File: src/rtl/output_queue.sv
// Egress queue behind the output arbiter: tags granted FIFO words with their source index and
// buffers them in a circular queue. Optional statistics are enabled with OUTQ_STATS_EN.
module output_queue #(
  parameter int unsigned NUM_INPUTS = 5,
  parameter int unsigned DATA_W     = 64,
  parameter int unsigned DEPTH      = 8,
  localparam int unsigned PTR_W     = (NUM_INPUTS > 1) ? $clog2(NUM_INPUTS) : 1,
  localparam int unsigned CNT_W     = $clog2(DEPTH) + 1
) (
  input  logic                         clk,
  input  logic                         rst_n,
  input  logic [NUM_INPUTS-1:0]        fifo_rd_en,
  input  logic [NUM_INPUTS*DATA_W-1:0] fifo_rd_data,
  output logic                         outq_ready,
  output logic                         out_valid,
  output logic [DATA_W-1:0]            out_data,
  output logic [PTR_W-1:0]             out_src,
  input  logic                         out_ready,
  output logic [CNT_W-1:0]             occupancy,
  output logic                         proto_err
`ifdef OUTQ_STATS_EN
  ,
  output logic [31:0]                  stat_words,
  output logic [31:0]                  stat_stall
`endif
);

  localparam int unsigned AW = $clog2(DEPTH);

  logic [AW-1:0]    rd_ptr_q, rd_ptr_d;
  logic [AW-1:0]    wr_ptr_q, wr_ptr_d;
  logic [CNT_W-1:0] count_q, count_d;
  logic             pend_vld_q, pend_vld_d;
  logic [PTR_W-1:0] pend_idx_q, pend_idx_d;
  logic             proto_err_q, proto_err_d;

  logic [DATA_W-1:0] mem_data [DEPTH];
  logic [PTR_W-1:0]  mem_src  [DEPTH];

  logic             rd_any, rd_onehot, rd_accept;
  logic [PTR_W-1:0] rd_idx;
  logic [CNT_W:0]   credit_sum;
  logic             push, pop;

  assign rd_any    = |fifo_rd_en;
  assign rd_onehot = (fifo_rd_en & (fifo_rd_en - NUM_INPUTS'(1))) == '0;

  always_comb begin
    rd_idx = '0;
    for (int unsigned i = 0; i < NUM_INPUTS; i++) begin
      if (fifo_rd_en[i]) rd_idx = rd_idx | PTR_W'(i);
    end
  end

  // Credit counts the in-flight read so a granted word always has a free slot.
  assign credit_sum = {1'b0, count_q} + {{CNT_W{1'b0}}, pend_vld_q};
  assign outq_ready = credit_sum < (CNT_W + 1)'(DEPTH);

  assign rd_accept = rd_any & rd_onehot & outq_ready;
  assign push      = pend_vld_q;
  assign out_valid = count_q != '0;
  assign pop       = out_valid & out_ready;

  always_comb begin
    rd_ptr_d    = rd_ptr_q;
    wr_ptr_d    = wr_ptr_q;
    count_d     = count_q;
    pend_vld_d  = rd_accept;
    pend_idx_d  = rd_accept ? rd_idx : pend_idx_q;
    proto_err_d = proto_err_q | (rd_any & ~(rd_onehot & outq_ready));
    if (push) wr_ptr_d = wr_ptr_q + AW'(1);
    if (pop)  rd_ptr_d = rd_ptr_q + AW'(1);
    unique case ({push, pop})
      2'b10:   count_d = count_q + CNT_W'(1);
      2'b01:   count_d = count_q - CNT_W'(1);
      default: count_d = count_q;
    endcase
  end

  always_ff @(posedge clk or negedge rst_n) begin
    if (!rst_n) begin
      rd_ptr_q    <= '0;
      wr_ptr_q    <= '0;
      count_q     <= '0;
      pend_vld_q  <= 1'b0;
      pend_idx_q  <= '0;
      proto_err_q <= 1'b0;
    end else begin
      rd_ptr_q    <= rd_ptr_d;
      wr_ptr_q    <= wr_ptr_d;
      count_q     <= count_d;
      pend_vld_q  <= pend_vld_d;
      pend_idx_q  <= pend_idx_d;
      proto_err_q <= proto_err_d;
    end
  end

  // Storage needs no reset; the head is masked while the queue is empty.
  always_ff @(posedge clk) begin
    if (push) begin
      mem_data[wr_ptr_q] <= fifo_rd_data[pend_idx_q*DATA_W +: DATA_W];
      mem_src[wr_ptr_q]  <= pend_idx_q;
    end
  end

  assign out_data  = out_valid ? mem_data[rd_ptr_q] : '0;
  assign out_src   = out_valid ? mem_src[rd_ptr_q] : '0;
  assign occupancy = count_q;
  assign proto_err = proto_err_q;

`ifdef OUTQ_STATS_EN
  logic [31:0] stat_words_q, stat_words_d;
  logic [31:0] stat_stall_q, stat_stall_d;

  always_comb begin
    stat_words_d = stat_words_q;
    stat_stall_d = stat_stall_q;
    if (push && (stat_words_q != 32'hFFFF_FFFF)) stat_words_d = stat_words_q + 32'd1;
    if (out_valid && !out_ready && (stat_stall_q != 32'hFFFF_FFFF)) begin
      stat_stall_d = stat_stall_q + 32'd1;
    end
  end

  always_ff @(posedge clk or negedge rst_n) begin
    if (!rst_n) begin
      stat_words_q <= '0;
      stat_stall_q <= '0;
    end else begin
      stat_words_q <= stat_words_d;
      stat_stall_q <= stat_stall_d;
    end
  end

  assign stat_words = stat_words_q;
  assign stat_stall = stat_stall_q;
`endif

endmodule
File: config.mk
export PLATFORM = asap7
export DESIGN_NAME = output_queue
export DESIGN_NICKNAME = d
export VERILOG_FILES = /design/src/rtl/output_queue.sv
export SDC_FILE = /design/constraint.sdc
export NUM_CORES = 1
export LEC_CHECK = 0
export ABC_AREA = 1
export BUFFER_PORTS_ARGS = -buffer_cell BUFx2_ASAP7_75t_R
export CAP_MARGIN = 10
export CORE_ASPECT_RATIO = 0.7
export CORE_MARGIN = 1
export CORE_UTILIZATION = 30
export CORNER = TC
export CTS_BUF_LIST = BUFx4_ASAP7_75t_R BUFx8_ASAP7_75t_R BUFx16f_ASAP7_75t_R
export CTS_CLUSTER_DIAMETER = 30
export DETAILED_ROUTE_END_ITERATION = 8
export GPL_TIMING_DRIVEN = 1
export PLACE_DENSITY = 0.56
export SLEW_MARGIN = 20
export SYNTH_ARGS = -nofsm -noshare
export SYNTH_HDL_FRONTEND = slang
export SYNTH_SLANG_ARGS = --single-unit
File: constraint.sdc
# times in ps, capacitances in fF
create_clock -name clk -period 390 [get_ports clk]
set_input_delay 78 -clock clk [delete_from_list [all_inputs] [get_ports clk]]
set_output_delay 78 -clock clk [all_outputs]
set_load 1 [all_outputs]
Yosys cells after proc, flatten, opt, wreduce, memory -nomap -nowiden

Memories as Yosys holds them, arrays and structs flattened.
Index checks and enable logic that the tools add are counted.

Register bits: 15
RAM bits: 536
Bits of input ports: 328
Output and inout port bits: 74
Word-level logic and storage cells: 39
Memories: 2

Add/sub/neg operators: 6
Order comparisons: 1
Eq/ne operators: 2
Shifts and indexed selects: 1
Multiplexer cells: 9
Bitwise logic cells: 8
Reductions and logical operators: 4

Memories:

| name     | depth | width | rd ports | clocked after Yosys merged registers in | write ports | RTL line | source |
|---|---|---|---|---|---|---|---|
| mem_data | 8     | 64    | 1        | 0                                       | 1           | 37       | `logic [DATA_W-1:0] mem_data [DEPTH];` |
| mem_src  | 8     | 3     | 1        | 0                                       | 1           | 38       | `logic [PTR_W-1:0] mem_src [DEPTH];` |

Operators by type and width:

| kind                                                                          | number |
|---|---|
| 320-bit by 10-bit variable part select with 64-bit output                     | 1 |
| 64-bit two-way mux                                                            | 1 |
| 4-bit one-hot mux with 2 select lines                                         | 1 |
| 3-bit by 1-bit adder with 3-bit output (second input constant)                | 2 |
| 3-bit two-way mux                                                             | 2 |
| 4-bit by 1-bit adder with 5-bit output                                        | 1 |
| 1-bit bitwise AND                                                             | 5 |
| 5-bit bitwise AND                                                             | 1 |
| 5-bit logical NOT                                                             | 1 |
| 5-bit by 4-bit less-than comparator with 1-bit output (second input constant) | 1 |
| 5-bit OR reduction                                                            | 1 |
| 5-bit by 1-bit subtractor with 5-bit output (second input constant)           | 1 |
| 4-bit by 1-bit adder with 4-bit output (second input constant)                | 1 |
| 2-bit two-way mux                                                             | 2 |
| 4-bit nonzero test                                                            | 1 |
| 4-bit by 1-bit subtractor with 4-bit output (second input constant)           | 1 |
| 1-bit two-way mux                                                             | 3 |
| 2-bit by 1-bit equality test with 1-bit output (second input constant)        | 1 |
| 2-bit equality test (second input constant)                                   | 1 |
| 2-bit nonzero test                                                            | 1 |
| 1-bit inverter                                                                | 1 |
| 1-bit bitwise OR                                                              | 1 |

Depth between registers and ports, before layout

Gate-level depths: netlist (run 1).

Word-level depth: 7
Depth in mapped cells: 8
Mapped depth without buffers: 8

Worst setup path before layout (run 1)

No wires, ideal clock.

Kind: register to output
Start point: register count_q[1], in the netlist occupancy[1]
End point: output out_data[16]
Arrival time: 230.2 ps
Required time: 312.0 ps
Setup slack: 81.8 ps
Cell stages (with the launch flop): 8
Path buffers: 2
Path through: DFFASRHQNx1 NAND2x1 NOR2x1 INVx2 BUFx6f BUFx3 OAI21x1 NOR2x1

Cells in the longest elaborated chain, start to end: 2

RTL lines:

| what                   | RTL line | source |
|---|---|---|
| start, declared        | 32       | `logic [CNT_W-1:0] count_q, count_d;` |
| start signal, assigned | 91       | `count_q <= count_d;` |
| 4-bit nonzero test     | 61       | `assign out_valid = count_q != '0;` |
| 64-bit two-way mux     | 106      | `assign out_data = out_valid ? mem_data[rd_ptr_q] : '0;` |
| end, declared          | 16       | `output logic [DATA_W-1:0] out_data,` |

Every way passes these cells.

Worst setup path after layout (run 1)

Start point: register rd_ptr_q[0]
End point: output out_data[31]

Cells in the longest elaborated chain, start to end: 2

RTL lines:

| what                   | RTL line | source |
|---|---|---|
| start, declared        | 30       | `logic [AW-1:0] rd_ptr_q, rd_ptr_d;` |
| start signal, assigned | 89       | `rd_ptr_q <= rd_ptr_d;` |
| memory 8 x 64 bit      | --       |  |
| 64-bit two-way mux     | 106      |  |

Every way passes these cells.

==> metrics.yaml, run 1 <==
slew_headroom: 0.309
crit_path_start: "rd_ptr_q[0]"
numCtsBuffers: 31
synth.top_cell.area_share: 0.355
die_y_um: 34.0
power_density_nw_per_um2: 21600
cap_violations: 0
place_inst: 4158
dieArea_um2: 1630
antenna_cells: 0
tightest_slew_ps: 221
drtPass1Iterations: 4
crit_buf_inv: 4
max_stage_delay_ps: 69
synth_simple_gate_area_frac: 0.197
p_leak_nw: 452
synth_cell_types: 28
synthTopCellsByArea: "DFFHQNx1 (36%), AOI21x1 (14%), NOR2x1 (8.6%)"
wirelength_mm: 12.6
instances_no_fill: 4269
crit_type: "register to output port"
num_rows: 118
violations: "setup timing"
syn_area_per_cell_um2: 0.121
drv_slew: 0
clock-root-buffer: "BUFx16f"
synth_top_area_cell: "DFFHQNx1"
path_clk_slew_ps: 17
r2r_start: "pend_idx_q[0]"
synth.yosys.seq_area_share: 0.368
crit_path_max_fanout: 13
end_kind: "output port"
synth_xor_area_frac: 0.00292
finish.utilization: 0.339
fmax_mhz: 2240
grt_pass1_vias: 28000
final_antenna_net_count: 0
grt_pass1_wl_mm: 18.0
layout.nets: 4279
worst_clock_skew_ps: 11.3
hold_violations: 0
irDropWorstVdd_mv: 9.50
overflow: 0
fin_crit_sh: 1.15
routedWlPerCell_um: 2.96
initial_core_util: 0.302
arrival_ps: 369
drc: 0
ys.warnings.count: 1
htreeDepth: 1
area_growth_pct: 12.2
grt_max_degree: 193
dpl.hpwl_mm: 8.28
finalSetupViolCount: 67
synth_comb_area_leader: "compound AO/OA/AOI/OAI gates"
hp-class: "input port to asynchronous set/reset pin"
fillers: 6887
vias: 32200
drive_gt1_frac: 0.316
cts.sinks: 551
numPortBuffers: 401
drt_iter0_markers: 449
fin_crit_ps: 447
r2r_cells: 6
synthAdderAreaFrac: 0.000464
cp_top_family: "buffers and inverters"
critPathLaunchType: "register"
cp.depth: 8
syn-instance-count: 3645
clockBufferDepth: 3
status: "finished, violations left"
die_w_um: 47.8
core_area_um2: 1460
rsz0062_at_grt: "true"
synth-compound-area-share: 0.338
setup_slack_ps: -56.8
cp_slowest_cell: "DFFASRHQNx1"
crit_chain: "BUFx3 > BUFx4f > BUFx16f > NAND2x1 > AO21x1 > AO21x1 > AOI21x1 > BUFx3"
reg2reg_to: "mem_data[5][11]"
critPathRequiredTime_ps: 312
endpoint: "out_data[31]"
gp_congestion: 0.561
ys_ff_latch: 551
ioPinCount: 402
r2r_slack_ps: 16
grt_use_total: 0.0906
viasPerCell: 7.55
synth_area_um2: 440
clk_latency_ps: 87
cts_tree: "built"
==> power breakdown <==
part,switching (mW),total [mW],internal [mW],leakage (nW)
logic,3.52,6.41,2.89,312
registers,0.210,2.97,2.76,120
clock network,0.615,1.30,0.688,20.6
total,4.35,10.7,6.34,452
==> layout by cell type (no fill, tap or decap), types with 12 or more instances in the layout <==
| cell type | Yosys | layout |
|---|---|---|
| NOR2x1 | 434 | 430 |
| DFFASRHQNx1 | 15 | 15 |
| TIEHIx1 | 1 | 15 |
| OA21x2 | 318 | 318 |
| AND2x2 | 229 | 229 |
| BUFx12f | 2 | 25 |
| OAI21x1 | 149 | 149 |
| INVx1 | 389 | 385 |
| BUFx2 | 180 | 358 |
| OR2x2 | 66 | 66 |
| AO21x1 | 423 | 423 |
| AOI21x1 | 528 | 528 |
| NAND2x2 | 0 | 14 |
| AND3x1 | 136 | 133 |
| BUFx6f | 17 | 42 |
| DFFHQNx1 | 536 | 536 |
| BUFx16f | 0 | 40 |
| BUFx10 | 0 | 12 |
| INVx2 | 8 | 14 |
| NAND2x1 | 113 | 99 |
| BUFx3 | 65 | 79 |
==> cells by family after synthesis <==
kind of cell               Yosys count
and+or+nand+nor                    987
other                                1
buffers and inverters              678
xor gates and xnor gates             8
DFF                                551
adders and majority gates            1
AOI/OAI and AO/OA                 1419
==> state kept, by name, summed over array words and instances, names as in the netlist <==
signal,count
occupancy,4
pend_idx_q,3
rd_ptr_q,3
wr_ptr_q,3
mem_src,24
pend_vld_q,1
proto_err,1
mem_data,512
==> synth_stat cells <==
cell type    instances
NOR2x2               1
DFFASRHQNx1         15
AOI211x1             1
TIEHIx1              1
BUFx2              180
BUFx3               65
XOR2x2               8
BUFx6f              17
AO21x1             423
INVx3                2
AND2x4               6
AND2x2             229
INVx2                8
INVx4                2
NAND3x1              2
AND3x1             136
BUFx4f              12
OA21x2             318
AOI21x1            528
BUFx4                1
NOR2x1             434
INVx1              389
OR2x2               66
FAx1                 1
NAND2x1            113
DFFHQNx1           536
OAI21x1            149
BUFx12f              2
==> worst min path at each step <==
stage                         start       endpoint  slack [ps]  depth (start not counted)
after floorplan           proto_err      proto_err          54                          1
after global placement    proto_err      proto_err          58                          1
after detailed placement  proto_err      proto_err          58                          1
after CTS                     rst_n  pend_idx_q[0]           5                          2
after global routing          rst_n  pend_idx_q[0]          10                          2
final                         rst_n  pend_idx_q[0]          14                          2
==> metrics by stage <==
stage / setup TNS (ps) / setup WS, ps / total power [mW] / hold slack (ps) / instance area (um2)
6_report: -2963 / -56.8 / 10.7 / 14.4 / 494
4_1_cts: -3357 / -56.1 / 10.6 / 4.89 / 490
2_1_floorplan: 0 / 81.8 / 7.82 / 53.7 / 441
5_1_grt: -3959 / -65.1 / 11.1 / 10.1 / 494
3_5_place_dp: 0 / 23.8 / 8.95 / 58.3 / 467
3_3_place_gp: 0 / 25.5 / 8.94 / 57.7 / 467
==> routing by layer <==
layer  vias to the layer above  wire length (um)  track usage  part of all wire
M1                       12400                 -            -                 -
M4                         231              1410       0.0349              0.11
M6                           0                 2     0.000189           0.00016
M7                           -                 0            0                 0
M3                        1719              5370        0.162              0.43
M5                           6               206      0.00981             0.016
M2                       17800              5640        0.238              0.45
==> cell type report <==
class | instances | area (um2) | area share
Sequential cell | 551 | 162 | 0.328
Clock buffer | 44 | 12.5 | 0.0253
Tap cell | 296 | 8.63 | 0.0175
Multi-Input combinational cell | 2415 | 238 | 0.482
Timing Repair inverter | 2 | 0.335 | 0.000679
Timing Repair Buffer | 533 | 52.5 | 0.106
Tie cell | 15 | 0.656 | 0.00133
Inverter | 401 | 18.1 | 0.0366
Clock inverter | 12 | 0.933 | 0.00189
==> repair_timing <==
item                       CTS  global route
pin swaps                   48            57
hold endpoints to repair    15             0
hold buffers                 1             0
cloned                      22             0
setup endpoints to repair   68           146
setup buffers               14            17
gates resized for setup    160            25
Note: power is estimated with default switching activity, not from simulation.
==> run 2, diff against run 1 <==
ABC_AREA = 0   (was 1)
PLACE_DENSITY = 0.55   (was 0.56)
==> metrics.yaml, run 2 <==
fillers: 6917
slew_headroom: 0.429
grt_max_degree: 77
arrival_ps: 371
largest_reg_flops: 512
ys.flop_type: "DFFHQNx1"
synth.top_cell.area_share: 0.341
critPathRequiredTime_ps: 312
power_density_nw_per_um2: 21300
drc: 0
dieArea_um2: 1690
violations: "setup timing"
clk_latency_ps: 87
fin_crit_ps: 449
crit_type: "register to output port"
dpl.hpwl_mm: 9.12
synth.most_common_cell: "AO22x2"
cts_tree: "built"
fin_area_um2: 516
multi_input_area_um2: 246
num_rows: 120
drtPass1Iterations: 6
core_area_um2: 1510
async_flop_share: 0.0272
synthTopCellsByArea: "DFFHQNx1 (34%), AO22x2 (18%), OA21x2 (12%)"
die_y_um: 34.7
viasPerCell: 8.89
synth_cell_types: 36
rsz0062_at_grt: "true"
vias: 37400
path_clk_slew_ps: 18
critPathLaunchType: "register"
mostFrequentLayoutCells: "AO22x2 (576), DFFHQNx1 (536), INVx1 (535)"
fmax_mhz: 2230
cts.sinks: 551
drv_slew: 0
finalSetupViolCount: 67
status: "finished, violations left"
clockBufferDepth: 3
final_antenna_net_count: 0
crit_path_max_fanout: 33
r2r_slack_ps: 44
irDropWorstVdd_mv: 6.13
synth_xor_area_frac: 0.00245
syn-instance-count: 3577
instances_no_fill: 4204
r2r_cells: 5
synth_top_area_cell: "DFFHQNx1"
overflow: 0
end_kind: "output port"
synthTopCellsByCount: "AO22x2 (576), INVx1 (538), DFFHQNx1 (536)"
antenna_cells: 0
r2r_start: "wr_ptr_q[0]"
placed_area_um2: 487
grt_pass1_wl_mm: 20.9
die_w_um: 48.7
drt_iter0_markers: 788
tightest_slew_ps: 183
numPortBuffers: 401
worst_hold_slack_ps: 11.9
ys.warnings.count: 1
layout_commonest_cell: "AO22x2"
clock-root-buffer: "BUFx16f"
ioPinCount: 402
reg2reg_to: "mem_data[1][13]"
htreeDepth: 1
regMostFlops: "mem_data"
syn_area_per_cell_um2: 0.128
cap_violations: 0
synth.yosys.seq_area_share: 0.354
seqCellArea_um2: 162
synth_area_um2: 458
fin_crit_sh: 1.15
total_power_mw: 11.0
p_leak_nw: 479
synth-compound-area-share: 0.428
ys_ff_latch: 551
grt_use_total: 0.102
numCtsBuffers: 30
hp-class: "input port to asynchronous set/reset pin"
area_growth_pct: 12.7
synth_comb_area_leader: "compound AO/OA/AOI/OAI gates"
place_inst: 4091
gp_congestion: 0.563
wirelength_mm: 15.1
routedWlPerCell_um: 3.59
setup_slack_ps: -58.9
hold_violations: 0
synth_simple_gate_area_frac: 0.103
initial_core_util: 0.303
grt_pass1_vias: 32000
layout.nets: 4210
drive_gt1_frac: 0.553
synthAdderAreaFrac: 0.000446
worst_clock_skew_ps: 10.5
[run 2: cell types whose count changed in the layout (fill, tap and decap cells not counted), moves of 150 or more]
cell and change:
AO22x2 +576, AOI21x1 -521, AND2x2 -220, NAND2x1 +172, NOR2x1 -425, AO21x1 -355, INVx1 +150, OA211x2 +271
OA21x2 +215
[run 2: cell families (layout without fill, tap and decap cells)]
kind of cell    count (synthesis)  count (layout)
other cells                     1              15
flops                         551             551
simple gates                  536             536
xor+xnor                        7               7
fa+ha+maj                       1               1
buf+inv                       888            1200
compound gates               1593            1593
[run 2: cell type report]
class / count / share of cell area
repair buffers: 604 / 0.120
flip-flops and latches: 551 / 0.314
inverters: 542 / 0.0463
clock inverters: 15 / 0.00302
multi-input cells: 2137 / 0.476
clock buffers: 39 / 0.0221
tie cells: 15 / 0.00127
well taps: 301 / 0.0170
[run 2: timing repair]
item                                    4_1_cts  5_1_grt
endpoints found under the setup margin       67       67
resized for setup                           167       17
pin swaps                                    47        4
hold buffers                                  1        0
endpoints found under the hold margin        15        0
setup buffers                                22        1
gates cloned                                 33        2
[run 2: how the worst max path moves through the flow]
stage | start | end | slack [ps] | cells after the start
after floorplan | occupancy[3] | occupancy[2] | 83 | 9
after global placement | rd_ptr_q[0] | out_data[15] | 21 | 8
after detailed placement | rd_ptr_q[0] | out_data[15] | 22 | 8
after CTS | rd_ptr_q[0] | out_data[28] | -65 | 8
after global routing | rd_ptr_q[0] | out_data[25] | -75 | 8
final | rd_ptr_q[0] | out_data[10] | -59 | 7
[run 2: through the flow]
stage,utilization,setup TNS (ps),setup WS [ps]
2_1_floorplan,-,0,82.5
3_3_place_gp,0.322,0,21.5
3_5_place_dp,0.322,0,22.0
4_1_cts,0.341,-3674,-65.4
5_1_grt,0.341,-4375,-75.5
6_report,0.341,-3329,-58.9
[run 2: where the power goes]
| group | switching [mW] | internal (mW) |
|---|---|---|
| sequential | 0.378 | 3.00 |
| clock | 0.636 | 0.634 |
| combinational | 3.14 | 3.20 |
| total | 4.15 | 6.84 |
[run 2: worst max-delay path, stage by stage, from the launching register on]
cell and delay, ps:
DFFASRHQNx1 70, BUFx10 38, BUFx24 37, NAND2x1 23, OA211x2 29, OR3x1 16, AND3x1 29, BUFx3 21
[run 2: per-layer routing]
metal,vias up,track usage,wire length (um)
M3,2450,0.200,6950
M2,21200,0.258,6380
M1,13300,-,-
M5,8,0.0195,537
M6,0,0.000936,13
M7,-,0,0
M4,457,0.0168,1200
==> run 3, diff against run 2 <==
SKIP_LAST_GASP = 1   (was unset)
clock period = 490 ps   (was 390 ps; I/O delays follow)
==> metrics.yaml, run 3 (synthesis gave the netlist of run 2 again) <==
routedWlPerCell_um: 3.47
num_rows: 120
multi_input_area_um2: 246
grt-busiest-layer: "M2"
drt_iter0_markers: 666
critPathLaunchType: "register"
use_m4: 0.0168
dieArea_um2: 1690
numCtsBuffers: 31
cp_top_family: "compound AO/OA/AOI/OAI gates"
mostFrequentLayoutCells: "AO22x2 (576), DFFHQNx1 (536), INVx1 (535)"
drtPass1Iterations: 6
place_inst: 4034
crit_path_start: "rd_ptr_q[1]"
power_density_nw_per_um2: 16700
instances_no_fill: 4106
status: "finished, violations left"
cp_slowest_cell: "OA211x2"
finish.utilization: 0.330
crit_path_max_fanout: 135
core_area_um2: 1510
final_antenna_net_count: 0
grt_use_total: 0.0955
critPathRequiredTime_ps: 392
clock-root-buffer: "BUFx16f"
gp_congestion: 0.551
grt_max_degree: 136
initial_core_util: 0.303
fillers: 6975
tightest_slew_ps: 289
setup_slack_ps: -93.1
drv_slew: 0
worst_hold_slack_ps: 14.9
layout_commonest_cell: "AO22x2"
p_seq_frac: 0.327
wirelength_mm: 14.2
clockBufferDepth: 3
cap_violations: 0
fin_crit_ps: 583
die_w_um: 48.7
end_kind: "output port"
crit_type: "register to output port"
numPortBuffers: 401
pwr-share-clk: 0.123
worst_clock_skew_ps: 10.2
fin_crit_sh: 1.19
dp_slack_ps: 100
finalSetupViolCount: 43
clk_latency_ps: 89
ioPinCount: 402
cts.sinks: 551
p_leak_nw: 449
dpl.hpwl_mm: 8.44
swShare: 0.381
total_power_mw: 8.30
die_y_um: 34.7
rsz0062_at_grt: "true"
grt_pass1_vias: 31200
largest_reg_flops: 512
grt_use_m3: 0.193
fmax_mhz: 1710
switchingPower_mw: 3.16
combPwrFrac: 0.550
m2_usage: 0.234
r2r_start: "pend_idx_q[0]"
violations: "setup timing"
overflow: 0
arrival_ps: 485
antenna_cells: 0
drive_gt1_frac: 0.541
irDropWorstVdd_mv: 4.87
cts_tree: "built"
slew_headroom: 0.0962
drc: 0
viasPerCell: 8.84
grt_pass1_wl_mm: 19.8
regMostFlops: "mem_data"
path_clk_slew_ps: 17
htreeDepth: 1
vias: 36300
hp-class: "input port to asynchronous set/reset pin"
crit_chain: "BUFx16f > OA211x2 > OR3x1 > AND3x1 > BUFx2"
layout.nets: 4111
crit_buf_inv: 2
max_stage_delay_ps: 106
hold_violations: 0
seqCellArea_um2: 162
area_growth_pct: 8.83
internal-power_mw: 5.13
-- run 3: power groups by stage --
stage	clock network [mW]	registers, mW	logic, mW
5_1_grt	1.06	2.74	4.78
3_3_place_gp	0	2.75	4.43
6_report	1.02	2.71	4.56
3_5_place_dp	0	2.75	4.43
4_1_cts	1.03	2.70	4.45
2_1_floorplan	0	2.70	3.67
-- run 3: final timing paths --
| check | slack (ps) | endpoint | cells past startpoint |
|---|---|---|---|
| max in group asynchronous | 444 | wr_ptr_q[2] | 1 |
| worst min-delay path | 15 | proto_err | 1 |
| min in group clk | 37 | pend_idx_q[0] | 3 |
| worst max register to register | 104 | mem_data[4][40] | 6 |
| worst max-delay path | -93 | out_data[29] | 5 |
| worst min register to register | 55 | mem_src[0][2] | 1 |
-- run 3: what timing repair did --
item | 4_1_cts | 5_1_grt
pin swaps | 0 | 21
gates cloned | 0 | 4
setup buffers | 0 | 12
hold buffers | 0 | 0
setup endpoints to repair | 10 | 62
gates resized for setup | 4 | 57
-- run 3: final cells by class --
class,instances,area share
tie,15,0.00132
multi-input combinational,2137,0.494
sequential,551,0.325
inverter,542,0.0479
clock inverter,14,0.00249
clock buffer,42,0.0237
tap,301,0.0176
timing repair buffer,504,0.0882
-- run 3: per-layer routing --
layer  wire [um]  vias up
M2          5910    20600
M3          6740     2113
M4          1050      468
M7             0        -
M1             -    13100
M5           547        0
M6             0        0
-- run 3: metrics by stage --
stage,TNS [ps],area (um2)
final,-2584,498
after global routing,-3189,498
after CTS,0,493
after detailed placement,0,480
after global placement,0,480
after floorplan,0,458
